$ cat src/rtl/uart_receiver.sv
// rtl/uart_receiver.sv - 8N1 UART receiver on the OS_RATE x baud clock.
// Optional 2-of-3 majority sampling is enabled by defining UART_RX_MAJORITY_EN.
module uart_receiver #(
  parameter int SYNC_STAGES = 2,
  parameter int OS_RATE     = 16
) (
  input  logic       clk_rf,
  input  logic       rst_rf,
  input  logic       rx_in,
  output logic [7:0] rx_data,
  output logic       rx_valid,
  output logic       frame_err,
  output logic       rx_busy
);

  localparam int CW  = $clog2(OS_RATE);
  localparam int MID = OS_RATE / 2 - 1;
`ifdef UART_RX_MAJORITY_EN
  localparam int MAJ = 1;
`else
  localparam int MAJ = 0;
`endif
  // Decisions land MAJ cycles after the nominal sample point; the bit counter wraps past OS_RATE-1.
  localparam logic [CW-1:0] START_PT   = CW'(MID + MAJ);
  localparam logic [CW-1:0] BIT_PT     = CW'(OS_RATE - 1 + MAJ);
  localparam logic [CW-1:0] DATA_ENTRY = CW'(MAJ);

  typedef enum logic [2:0] {IDLE, START, DATA, STOP, RECOVER} state_t;

  state_t                 state_q;
  logic [SYNC_STAGES-1:0] sync_q;
  logic [CW-1:0]          cnt_q;
  logic [2:0]             bit_cnt_q;
  logic [7:0]             shift_q;
  logic [7:0]             rx_data_q;
  logic                   rx_valid_q;
  logic                   frame_err_q;
  logic                   rx_s;
  logic                   sample;

  assign rx_s = sync_q[SYNC_STAGES-1];

  always_ff @(posedge clk_rf) begin
    if (rst_rf) sync_q <= '1;
    else        sync_q <= {sync_q[SYNC_STAGES-2:0], rx_in};
  end

`ifdef UART_RX_MAJORITY_EN
  // hist_q[0] holds rx_s from the nominal point, hist_q[1] from the cycle before it.
  logic [1:0] hist_q;

  always_ff @(posedge clk_rf) begin
    if (rst_rf) hist_q <= 2'b11;
    else        hist_q <= {hist_q[0], rx_s};
  end

  assign sample = (hist_q[1] & hist_q[0]) | (hist_q[1] & rx_s) | (hist_q[0] & rx_s);
`else
  assign sample = rx_s;
`endif

  always_ff @(posedge clk_rf) begin
    if (rst_rf) begin
      state_q     <= IDLE;
      cnt_q       <= '0;
      bit_cnt_q   <= '0;
      shift_q     <= '0;
      rx_data_q   <= '0;
      rx_valid_q  <= 1'b0;
      frame_err_q <= 1'b0;
    end else begin
      rx_valid_q  <= 1'b0;
      frame_err_q <= 1'b0;
      unique case (state_q)
        IDLE: begin
          if (!rx_s) begin
            state_q <= START;
            cnt_q   <= '0;
          end
        end
        START: begin
          cnt_q <= cnt_q + 1'b1;
          if (cnt_q == START_PT) begin
            if (!sample) begin
              state_q   <= DATA;
              cnt_q     <= DATA_ENTRY;
              bit_cnt_q <= '0;
            end else begin
              state_q <= IDLE;
            end
          end
        end
        DATA: begin
          cnt_q <= cnt_q + 1'b1;
          if (cnt_q == BIT_PT) begin
            shift_q   <= {sample, shift_q[7:1]};
            bit_cnt_q <= bit_cnt_q + 3'd1;
            if (bit_cnt_q == 3'd7) state_q <= STOP;
          end
        end
        STOP: begin
          cnt_q <= cnt_q + 1'b1;
          if (cnt_q == BIT_PT) begin
            if (sample) begin
              rx_data_q  <= shift_q;
              rx_valid_q <= 1'b1;
              state_q    <= IDLE;
            end else begin
              frame_err_q <= 1'b1;
              state_q     <= RECOVER;
            end
          end
        end
        // Hold off re-arming until the line is released, so a break does not retrigger.
        RECOVER: begin
          if (rx_s) state_q <= IDLE;
        end
        default: state_q <= IDLE;
      endcase
    end
  end

  assign rx_data   = rx_data_q;
  assign rx_valid  = rx_valid_q;
  assign frame_err = frame_err_q;
  assign rx_busy   = (state_q != IDLE);

endmodule

$ cat config.mk
export PLATFORM = ihp-sg13g2
export DESIGN_NAME = uart_receiver
export DESIGN_NICKNAME = d
export VERILOG_FILES = /design/src/rtl/uart_receiver.sv
export SDC_FILE = /design/constraint.sdc
export NUM_CORES = 1
export LEC_CHECK = 0
export ABC_AREA = 1
export BUFFER_PORTS_ARGS = -buffer_cell sg13g2_buf_4
export CORE_MARGIN = 20
export CORE_UTILIZATION = 57
export DETAILED_ROUTE_END_ITERATION = 12
export GPL_ROUTABILITY_DRIVEN = 0
export PLACE_DENSITY = 0.91
export SYNTH_ARGS = -nofsm -noshare
export SYNTH_HDL_FRONTEND = slang
export SYNTH_SLANG_ARGS = --single-unit
$ cat constraint.sdc
create_clock -name clk_rf -period 1.2 [get_ports clk_rf]
set_input_delay 0.12 -clock clk_rf [delete_from_list [all_inputs] [get_ports clk_rf]]
set_output_delay 0.12 -clock clk_rf [all_outputs]
set_load 0.01 [all_outputs]
Word-level counts from Yosys, hierarchy flattened. Cells that the tools add are included.

Register bits after elaboration: 30. Input bits: 3. Output and inout bits: 11. Word-level logic and storage cells: 56.

Add/sub/neg operators: 2. Equality and inequality tests: 14. Multiplexer cells: 19. Bitwise operators: 2. Reduce and logical (&&, ||, !) cells: 11.

Operators by type and width (count): $mux 3 (10); $pmux 3 s5 (1); $ne 2x2->1 const B (7); $mux 4 (3); $pmux 4 s3 (1); $eq 3x2->1 const B (2); $eq 3x3->1 const B (2); $pmux 3 s2 (1); $reduce_and 6->1 (1); $reduce_bool 3->1 (2); $add 4x1->4 const B (1); $eq 4x3->1 const B (1); $eq 4x4->1 const B (1); $reduce_and 2->1 (2); $reduce_and 4->1 (1); $add 3x1->3 const B (1); $eq 3x1->1 const B (1); $logic_not 3->1 (1); $reduce_and 3->1 (1); $reduce_or 3->1 (1); $mux 1 (2); $mux 2 (1); $not 1->1 (2); $reduce_bool 2->1 (1); $reduce_or 2->1 (1).

Depth between registers and ports, before layout. Gate-level depths: netlist of the first run.

Depth after elaboration: 4. Mapped depth: 9. Gate-level depth less buffers: 9.

Worst setup path before layout of the first run. OpenSTA, ideal clock, no wires.

Kind: register to register. Start point: register cnt_q[0]. End point: register rx_data_q[6] (netlist: rx_data[6]). Setup time: 0.122 ns. Data arrival time: 0.802 ns. Required time: 1.078 ns. Setup slack: 0.276 ns. Cell stages (with the launch flop): 8. Buffers on the path: 1. Cell sequence: dfrbpq_1 -> nand2_2 -> nor3_2 -> nand3_1 -> inv_4 -> buf_8 -> o21ai_1 -> a21oi_2.

Longest elaborated chain between the ends: 2.

RTL lines: start: declaration (line 32) `logic [CW-1:0] cnt_q;`; start signal: assignment (line 82) `cnt_q <= cnt_q + 1'b1;`; start signal: assignment (line 94) `cnt_q <= cnt_q + 1'b1;`; start signal: assignment (line 102) `cnt_q <= cnt_q + 1'b1;`; $eq 4x4->1 (line 103) `if (cnt_q == BIT_PT) begin`; $reduce_and 3->1 (no source line); end signal: assignment (line 105) `rx_data_q <= shift_q;`; end: declaration (line 35) `logic [7:0] rx_data_q;`.

Every way passes these cells. A chain may end at the register's enable or synchronous reset.

Worst setup path after layout of the first run.
Start point: register cnt_q[0]. End point: register rx_data_q[1] (netlist: rx_data[1]).

Same word-level chain as after synthesis.

==> out/metrics.csv, run 1 <==
metric,value,unit
fraction of the mapped netlist area in compound gates,15.3,%
number of cells traversed by the worst register-to-register path,7,
Placed Cells incl. Taps,209,
CP startpoint kind,register,
Final setup viols,0,
vias in the first global route,1136,
iteration-0 DRC count of the detailed router,83,
Final Skew,0.00834,ns
max-capacitance violation count,0,
remaining max-slew budget at the tightest pin,92.5,%
aggregate global routing overflow,0,
root buffer selected by CTS,buf_2,
synthesis warning total,1,
sort of element at the end of the critical path,register,
average wire per cell in the routed design,18.7,um
count of mapped cells out of synthesis,165,
stage delay of the slowest cell on the critical path,0.22,ns
upper clock frequency limit,928,MHz
xor/xnor cell area share of the yosys netlist,0,%
Worst Path Max Fanout,8,
DRC violation count after routing,0,
antenna diode instance count,0,
setup_tns,0,ns
CTS tree,done,
PnR worst setup slack,0.123,ns
minimum setup slack after placement,0.0945,ns
count of endpoints failing hold in the final timing report,0,
min-delay worst type,input port to register,
switching power of the nets,654,uW
number of filler instances in the final layout,199,
vertical die dimension,108,um
cell internal pwr,1810,uW
P_leak,0.0942,uW
final net count,224,
post-synthesis average cell area,15.9,um^2
transition time at the pin with the least slew margin,0.189,ns
final critical-path required period,1.08,ns
number of nets with antenna violations after routing,0,
power per cell area,792,mW/mm^2
"final std cell area, no fill",0.00311,mm^2
Routed Wire Length,4130,um
chip width,108,um
CTS Sinks,30,
"post-synthesis share of cell area spent on and, or, nand and nor gates",20.5,%
"commonest cells after routing, fill and taps aside","30 x dfrbpq_1, 30 x tiehi, 25 x inv_1",
Sequential Power Share,60.7,%
share of layout cells above drive strength 1,16.7,%
combinational family with the most area after synthesis,simple AND/OR/NAND/NOR gates,
distinct cell type count after synthesis,22,
hold path cells,2,
crit share post-route,89.8,%
placement-stage cell area,0.00301,mm^2
global-route wire length before repair,6850,um
portion of total power attributed to the clock network,15.2,%
maximum vdd drop,7.29,mV
final std cells w/o fill,221,
H-tree lvl count,3,
total standard cell area after synthesis,0.00263,mm^2
Core ar.,0.00435,mm^2
via density per instance,5.38,
gate family responsible for the most delay along the worst path,simple AND/OR/NAND/NOR gates,
final number of max-transition violations,0,
pin count of the biggest net entering global routing,9,
CTS max path bufs,2,
DRT Pass-1 Iters,4,
type of the worst setup path,register to register,
area delta synth->final,18.6,%
total track usage,5.70,%
initial antenna violation count,0,
clock transition at the register clock pins on the worst setup and hold paths after CTS,0.06,ns
Cell Rows,17,
Crit-path slowest cell,dfrbpq_1,
portion of the post-synthesis area used by sequential elements,56.0,%
initial cell density of the core,60.4,%
IO buf count,13,
Die Outline Area,0.0116,mm^2
Worst Path Buf+Inv,2,
Crit path depth,7,
count of boundary I/O pins,14,
crit path cell chain,"nand2_2, nor3_2, nand3_1, inv_4, buf_2, o21ai_1, a21oi_1",
clock buffer count from CTS,9,
max-fanout violation count,0,
switching fraction of total power,26.5,%
number of vias in the routed layout,1190,
Comb power frac,24.1,%
tap cell instance count,0,
Tot Pwr,2470,uW
"Clk Latency, worst-skew pair",0.24,ns
estimated wirelength of the detail-placed design,3160,um
share of cell area taken by muxes after synthesis,0,%
result of the run,"complete, no violations",
required time at the worst-slack endpoint,1.31,ns
unrepaired setup endpoints after global routing,false,
post-synthesis sequential element count,30,
critical path arrival,1.19,ns
## power by group through the flow
stage	Sequential [uW]	Clock (uW)	Combinational, uW
3_3_place_gp	1510	0	559
4_1_cts	1490	386	583
2_1_floorplan	1500	0	459
6_report	1500	374	595
3_5_place_dp	1520	0	580
5_1_grt	1500	432	673
## layout make-up
type | instances | area (um^2) | area share (%)
inverter | 25 | 143 | 4.60
clock buffer | 9 | 81.6 | 2.62
multi-input combinational | 104 | 942 | 30.2
sequential | 30 | 1470 | 47.2
timing repair buffer | 21 | 249 | 7.98
tie | 30 | 218 | 6.99
clock inverter | 2 | 10.9 | 0.350
## through the flow
step	utilization (%)	hold slack, ns
detailed placement	69.2	0.267
finish	71.6	0.0548
CTS	71.3	0.0454
global placement	69.2	0.262
global route	71.6	0.0246
floorplan	-	0.176
## flip-flops by register name, summed over array words and instances, names as in the netlist
| register | count |
|---|---|
| rx_data | 8 |
| shift_q | 8 |
| cnt_q | 4 |
| bit_cnt_q | 3 |
| state_q | 3 |
| sync_q | 2 |
| frame_err | 1 |
| rx_valid | 1 |
## path summary, 6_finish.rpt
kind	from	end	slack [ns]
setup reg to reg	cnt_q[0]	rx_data[1]	0.12
hold reg to reg	sync_q[0]	sync_q[1]	0.28
setup / recovery	cnt_q[0]	rx_data[1]	0.12
hold / removal	rx_in	sync_q[0]	0.05
## routing by layer
metal	wire [um]	GRT usage, %	vias up
Metal4	133	0	0
Metal3	1580	8.00	34
Metal5	0	0	-
Metal2	2420	15.8	516
Metal1	-	-	640
## logic make-up after synthesis
family / Yosys count
AND/OR/NAND/NOR: 61
buffers and inverters: 30
AO/OA/AOI/OAI: 43
flip-flops: 30
other: 1
## cell usage after synthesis (all sizes together)
master	n	area (um^2)
tiehi	1	7.26
nand2b	4	41.7
a21oi	23	220
nand2	14	109
nor2b	6	54.4
o21ai	20	181
and2	1	9.07
inv	25	143
dfrbpq	30	1470
nand3	9	81.6
nor2	20	156
nor3	7	85.3
buf	5	67.1
## timing repair
| item | in CTS | in global routing |
|---|---|---|
| setup buffers | 0 | 1 |
| gates resized for setup | 0 | 2 |
| hold buffers | 0 | 0 |
| endpoints found under the setup margin | 0 | 4 |
Power figures use the tool's default switching activity.
==> inputs of run 2 (changes only) <==
--- a/config.mk
+++ b/config.mk
@@ -12,6 +12,7 @@
 export DETAILED_ROUTE_END_ITERATION = 12
 export GPL_ROUTABILITY_DRIVEN = 0
 export PLACE_DENSITY = 0.91
+export RECOVER_POWER = 50
 export SYNTH_ARGS = -nofsm -noshare
 export SYNTH_HDL_FRONTEND = slang
 export SYNTH_SLANG_ARGS = --single-unit
==> run 2 against run 1 <==
Against the previous run: clock power is essentially flat; via count up 0.17%; first-iteration DRC count is 13% higher; setup slack got worse by 0.00084 ns; critical endpoint unchanged; largest cell class unchanged; largest power group unchanged; highest routed layer unchanged.
==> out/metrics.csv, run 2 (same netlist as run 1, synthesis figures left out) <==
metric,value,unit,change
result of the run,"complete, no violations",,unchanged
pin count of the biggest net entering global routing,9,,unchanged
unrepaired setup endpoints after global routing,false,,unchanged
hold path cells,2,,unchanged
CTS tree,done,,unchanged
power per cell area,803,mW/mm^2,was 792 mW/mm^2
min-delay worst type,input port to register,,unchanged
count of boundary I/O pins,14,,unchanged
tap cell instance count,0,,unchanged
clock buffer count from CTS,9,,unchanged
Tot Pwr,2470,uW,about the same
P_leak,0.0945,uW,was 0.0942 uW
Core ar.,0.00435,mm^2,unchanged
number of filler instances in the final layout,203,,was 199
area delta synth->final,16.9,%,was 18.6%
global-route wire length before repair,6850,um,unchanged
multi-input combinational cell area,942,um^2,unchanged
number of cells traversed by the worst register-to-register path,7,,unchanged
critical path arrival,1.19,ns,about the same
"commonest cells after routing, fill and taps aside","30 x dfrbpq_1, 30 x tiehi, 25 x inv_1",,unchanged
CP startpoint kind,register,,unchanged
vertical die dimension,108,um,unchanged
required time at the worst-slack endpoint,1.31,ns,about the same
upper clock frequency limit,928,MHz,about the same
maximum vdd drop,7.29,mV,about the same
"Clk Latency, worst-skew pair",0.23,ns,was 0.24 ns
CTS Sinks,30,,unchanged
transition time at the pin with the least slew margin,0.189,ns,about the same
share of layout cells above drive strength 1,11.8,%,was 16.7%
type of the worst setup path,register to register,,unchanged
max-capacitance violation count,0,,unchanged
final critical-path required period,1.08,ns,about the same
Storage cell area,0.00147,mm^2,unchanged
vias in the first global route,1136,,unchanged
highest metal layer used by the detailed router,Metal4,,unchanged
Routed Wire Length,4140,um,was 4130 um
Die Outline Area,0.0116,mm^2,unchanged
wire length on Metal3,1600,um,was 1580 um
max-fanout violation count,0,,unchanged
wl on Metal2,2390,um,was 2420 um
number of nets with antenna violations after routing,0,,unchanged
Final Skew,0.00839,ns,was 0.00834 ns
initial antenna violation count,0,,unchanged
H-tree lvl count,3,,unchanged
final number of max-transition violations,0,,unchanged
DRC violation count after routing,0,,unchanged
Routed Metal4 length,154,um,was 133 um
setup_tns,0,ns,unchanged
aggregate global routing overflow,0,,unchanged
Worst Path Max Fanout,8,,unchanged
via density per instance,5.39,,was 5.38
average wire per cell in the routed design,18.7,um,about the same
DRT Pass-1 Iters,4,,unchanged
number of vias in the routed layout,1192,,was 1190
hold buffer count at CTS,0,,unchanged
sort of element at the end of the critical path,register,,unchanged
count of endpoints failing hold in the final timing report,0,,unchanged
Cell Rows,17,,unchanged
crit share post-route,89.8,%,about the same
estimated wirelength of the detail-placed design,3160,um,unchanged
clock transition at the register clock pins on the worst setup and hold paths after CTS,0.06,ns,about the same
remaining max-slew budget at the tightest pin,92.5,%,about the same
total track usage,5.70,%,unchanged
Final setup viols,0,,unchanged
IO buf count,13,,unchanged
chip width,108,um,unchanged
final net count,224,,unchanged
root buffer selected by CTS,buf_2,,unchanged
antenna diode instance count,0,,unchanged
initial cell density of the core,60.4,%,unchanged
CTS max path bufs,2,,unchanged
iteration-0 DRC count of the detailed router,94,,was 83
run 2: cell types whose count changed in the layout (fill, tap and decap cells not counted):
cell	before	now
dlygate4sd2_1	0	5
buf_1	7	13
buf_4	13	2
run 2: metal layers:
metal   vias up  global-route usage [%]
Metal2      520                    15.8
Metal3       32                    8.00
Metal4        0                       0
Metal1      640                       -
Metal5        -                       0
run 2: through the flow:
stage	instance area [um^2]	util (%)	hold WS, ns	setup WS, ns	std cells
6_report	3070	70.6	0.0558	0.122	221
5_1_grt	3070	70.6	0.0246	0.0299	221
4_1_cts	3100	71.3	0.0454	0.0826	220
3_5_place_dp	3010	69.2	0.267	0.0945	209
3_3_place_gp	3010	69.2	0.262	0.177	209
2_1_floorplan	2840	-	0.176	0.276	194
run 2: layout make-up:
cell class                      instances  share of cell area [%]
Tie cell                               30                    7.09
Clock inverter                          2                   0.355
Timing Repair Buffer                   21                    6.68
Clock buffer                            9                    2.66
Inverter                               25                    4.67
Sequential cell                        30                    47.9
Multi-Input combinational cell        104                    30.7
run 2: worst max-delay path, cell delays in order, from the launching register on:
cell      delay, ns
dfrbpq_1       0.22
nand2_2        0.09
nor3_2         0.14
nand3_1        0.18
inv_4          0.07
buf_2          0.11
o21ai_1        0.07
a21oi_1        0.08
run 2: power by group:
part           switching, uW  internal [uW]  total [uW]
logic                    379            215         594
registers               51.8           1450        1500
clock network            223            152         375
run 2: final timing paths:
| path | startpoint | to | slack [ns] |
|---|---|---|---|
| max | cnt_q[0] | rx_data[1] | 0.12 |
| min | rx_in | sync_q[0] | 0.06 |
| max reg2reg | cnt_q[0] | rx_data[1] | 0.12 |
| min reg2reg | sync_q[0] | sync_q[1] | 0.28 |
run 2: what timing repair did:
item	CTS	global route
setup buffers	0	1
resized for setup	0	2
endpoints found under the setup margin	0	4
==> inputs of run 3 (changes only) <==
--- a/config.mk
+++ b/config.mk
@@ -12,7 +12,7 @@
 export DETAILED_ROUTE_END_ITERATION = 12
 export GPL_ROUTABILITY_DRIVEN = 0
 export PLACE_DENSITY = 0.91
-export RECOVER_POWER = 50
+export RECOVER_POWER = 100
 export SYNTH_ARGS = -nofsm -noshare
 export SYNTH_HDL_FRONTEND = slang
 export SYNTH_SLANG_ARGS = --single-unit
==> run 3 against run 2 <==
Against the previous run: sequential power about the same; non-clock buffer count is the same; setup slack improved by 0.017 ns; combinational power about the same; sequential share of layout area rose by 0.23 points; critical endpoint is now bit_cnt_q[1].
==> out/metrics.csv, run 3 (same netlist as run 1, synthesis figures left out) <==
metric,value,unit,change
transition time at the pin with the least slew margin,0.171,ns,was 0.189 ns
Final Skew,0.00854,ns,was 0.00839 ns
Metal3 Track Usage GR,8.00,%,unchanged
result of the run,"complete, no violations",,unchanged
switching power of the nets,654,uW,was 655 uW
share of layout cells above drive strength 1,10.4,%,was 11.8%
hold path startpoint,rx_in,,unchanged
Crit-path slowest cell,dfrbpq_1,,unchanged
antenna diode instance count,0,,unchanged
final net count,224,,unchanged
DRT Pass-1 Iters,4,,unchanged
number of nets with antenna violations after routing,0,,unchanged
via density per instance,5.31,,was 5.39
area delta synth->final,16.4,%,was 16.9%
required time at the worst-slack endpoint,1.32,ns,was 1.31 ns
CTS tree,done,,unchanged
crit path cell chain,"inv_1, nand3_1, nor2_2, nor2_1, nand2b_2, nor2_2, nor2_1, nor2_1",,"was nand2_2, nor3_2, nand3_1, inv_4, buf_2, o21ai_1, a21oi_1"
cell internal pwr,1810,uW,about the same
portion of total power attributed to the clock network,15.2,%,about the same
CP startpoint kind,register,,unchanged
wire length on Metal3,1590,um,was 1600 um
Cell Rows,17,,unchanged
count of endpoints failing hold in the final timing report,0,,unchanged
Metal2 layer usage reported by global route,15.8,%,unchanged
Metal4 usage in global routing,0,%,unchanged
start of the worst register-to-register path,state_q[2],,was cnt_q[0]
Sequential Power Share,60.7,%,about the same
wl on Metal2,2400,um,was 2390 um
Final setup viols,0,,unchanged
setup_tns,0,ns,unchanged
Routed Metal4 length,137,um,was 154 um
root buffer selected by CTS,buf_2,,unchanged
critical path arrival,1.18,ns,was 1.19 ns
DRC violation count after routing,0,,unchanged
IO buf count,13,,unchanged
clock buffer count from CTS,9,,unchanged
pin count of the biggest net entering global routing,9,,unchanged
tap cell instance count,0,,unchanged
number of vias in the routed layout,1174,,was 1192
aggregate global routing overflow,0,,unchanged
maximum vdd drop,7.25,mV,was 7.29 mV
hold slack,0.0541,ns,was 0.0558 ns
min-delay worst type,input port to register,,unchanged
H-tree lvl count,3,,unchanged
Worst Hold Endpoint,sync_q[0],,unchanged
vias in the first global route,1136,,unchanged
Critical R2R Capture,bit_cnt_q[1],,was rx_data[1]
upper clock frequency limit,942,MHz,was 928 MHz
chip width,108,um,unchanged
number of cells traversed by the worst register-to-register path,8,,was 7
max-capacitance violation count,0,,unchanged
"Clk Latency, worst-skew pair",0.24,ns,was 0.23 ns
global-route wire length before repair,6850,um,unchanged
Die Outline Area,0.0116,mm^2,unchanged
CTS max path bufs,2,,unchanged
busiest grt layer,Metal2,,unchanged
switching fraction of total power,26.5,%,about the same
initial cell density of the core,60.4,%,unchanged
average wire per cell in the routed design,18.7,um,about the same
total track usage,5.70,%,unchanged
max-fanout violation count,0,,unchanged
estimated wirelength of the detail-placed design,3160,um,unchanged
remaining max-slew budget at the tightest pin,93.2,%,was 92.5%
type of the worst setup path,register to register,,unchanged
hold path cells,2,,unchanged
Routed Wire Length,4130,um,was 4140 um
stage delay of the slowest cell on the critical path,0.23,ns,was 0.22 ns
iteration-0 DRC count of the detailed router,80,,was 94
reg-to-reg setup timing slack,0.14,ns,was 0.12 ns
crit share post-route,88.4,%,was 89.8%
"commonest cells after routing, fill and taps aside","30 x dfrbpq_1, 30 x tiehi, 25 x inv_1",,unchanged
unrepaired setup endpoints after global routing,false,,unchanged
vertical die dimension,108,um,unchanged
final critical-path required period,1.06,ns,was 1.08 ns
Tot Pwr,2470,uW,about the same
sort of element at the end of the critical path,register,,unchanged
initial antenna violation count,0,,unchanged
clock transition at the register clock pins on the worst setup and hold paths after CTS,0.05,ns,was 0.06 ns
final number of max-transition violations,0,,unchanged
Core ar.,0.00435,mm^2,unchanged
Comb power frac,24.0,%,was 24.1%
count of boundary I/O pins,14,,unchanged
CTS Sinks,30,,unchanged
P_leak,0.0954,uW,was 0.0945 uW
CP dominant cell by count,nor2_1,,
Worst Path Max Fanout,5,,was 8
power per cell area,807,mW/mm^2,was 803 mW/mm^2
run 3: cell types whose count changed in the layout (fill, tap and decap cells not counted):
cell,before,now
a21oi_2,2,0
a21oi_1,21,23
nand2_1,12,13
nand2_2,2,1
run 3: worst max path at each step:
stage | start | to | slack [ns] | cells after the start
floorplan | cnt_q[0] | rx_data[6] | 0.28 | 7
global placement | state_q[2] | bit_cnt_q[1] | 0.18 | 8
finish | state_q[2] | bit_cnt_q[1] | 0.14 | 8
detailed placement | cnt_q[0] | rx_data[1] | 0.09 | 7
global route | state_q[2] | bit_cnt_q[1] | 0.03 | 8
CTS | cnt_q[0] | rx_data[1] | 0.08 | 7
run 3: worst max-delay path: cells and delay by family (launching register included):
| family | cells | cell delay, ns |
|---|---|---|
| buffers and inverters | 1 | 0.10 |
| DFF | 1 | 0.23 |
| and+or+nand+nor | 7 | 0.61 |
run 3: per-stage QoR:
step | setup slack (ns) | instances | instance area [um^2] | util, %
2_1_floorplan | 0.276 | 194 | 2840 | -
3_3_place_gp | 0.177 | 209 | 3010 | 69.2
3_5_place_dp | 0.0945 | 209 | 3010 | 69.2
4_1_cts | 0.0826 | 220 | 3100 | 71.3
5_1_grt | 0.0313 | 221 | 3060 | 70.3
6_report | 0.139 | 221 | 3060 | 70.3
run 3: power groups by stage:
stage          Clock, uW  Combinational (uW)  Sequential [uW]
2_1_floorplan          0                 459             1500
3_3_place_gp           0                 559             1510
3_5_place_dp           0                 580             1520
4_1_cts              386                 583             1490
5_1_grt              432                 670             1500
6_report             376                 593             1500
run 3: final cells by class:
| type | count | area, um^2 |
|---|---|---|
| Clock buffer | 9 | 81.6 |
| Clock inverter | 2 | 10.9 |
| Fill cell | 203 | 1290 |
| Inverter | 25 | 143 |
| Multi-Input combinational cell | 104 | 927 |
| Sequential cell | 30 | 1470 |
| Tie cell | 30 | 218 |
| Timing Repair Buffer | 21 | 205 |
run 3: what timing repair did:
item | in CTS | in global routing
hold endpoints to repair | 0 | 0
hold buffers | 0 | 0
resized for setup | 0 | 2
setup endpoints to repair | 0 | 4
setup buffers | 0 | 1
run 3: layer usage:
layer / up-vias / part of all wire, %
Metal4: 0 / 3.3
Metal5: - / 0
Metal2: 506 / 58
Metal1: 640 / -
Metal3: 28 / 38
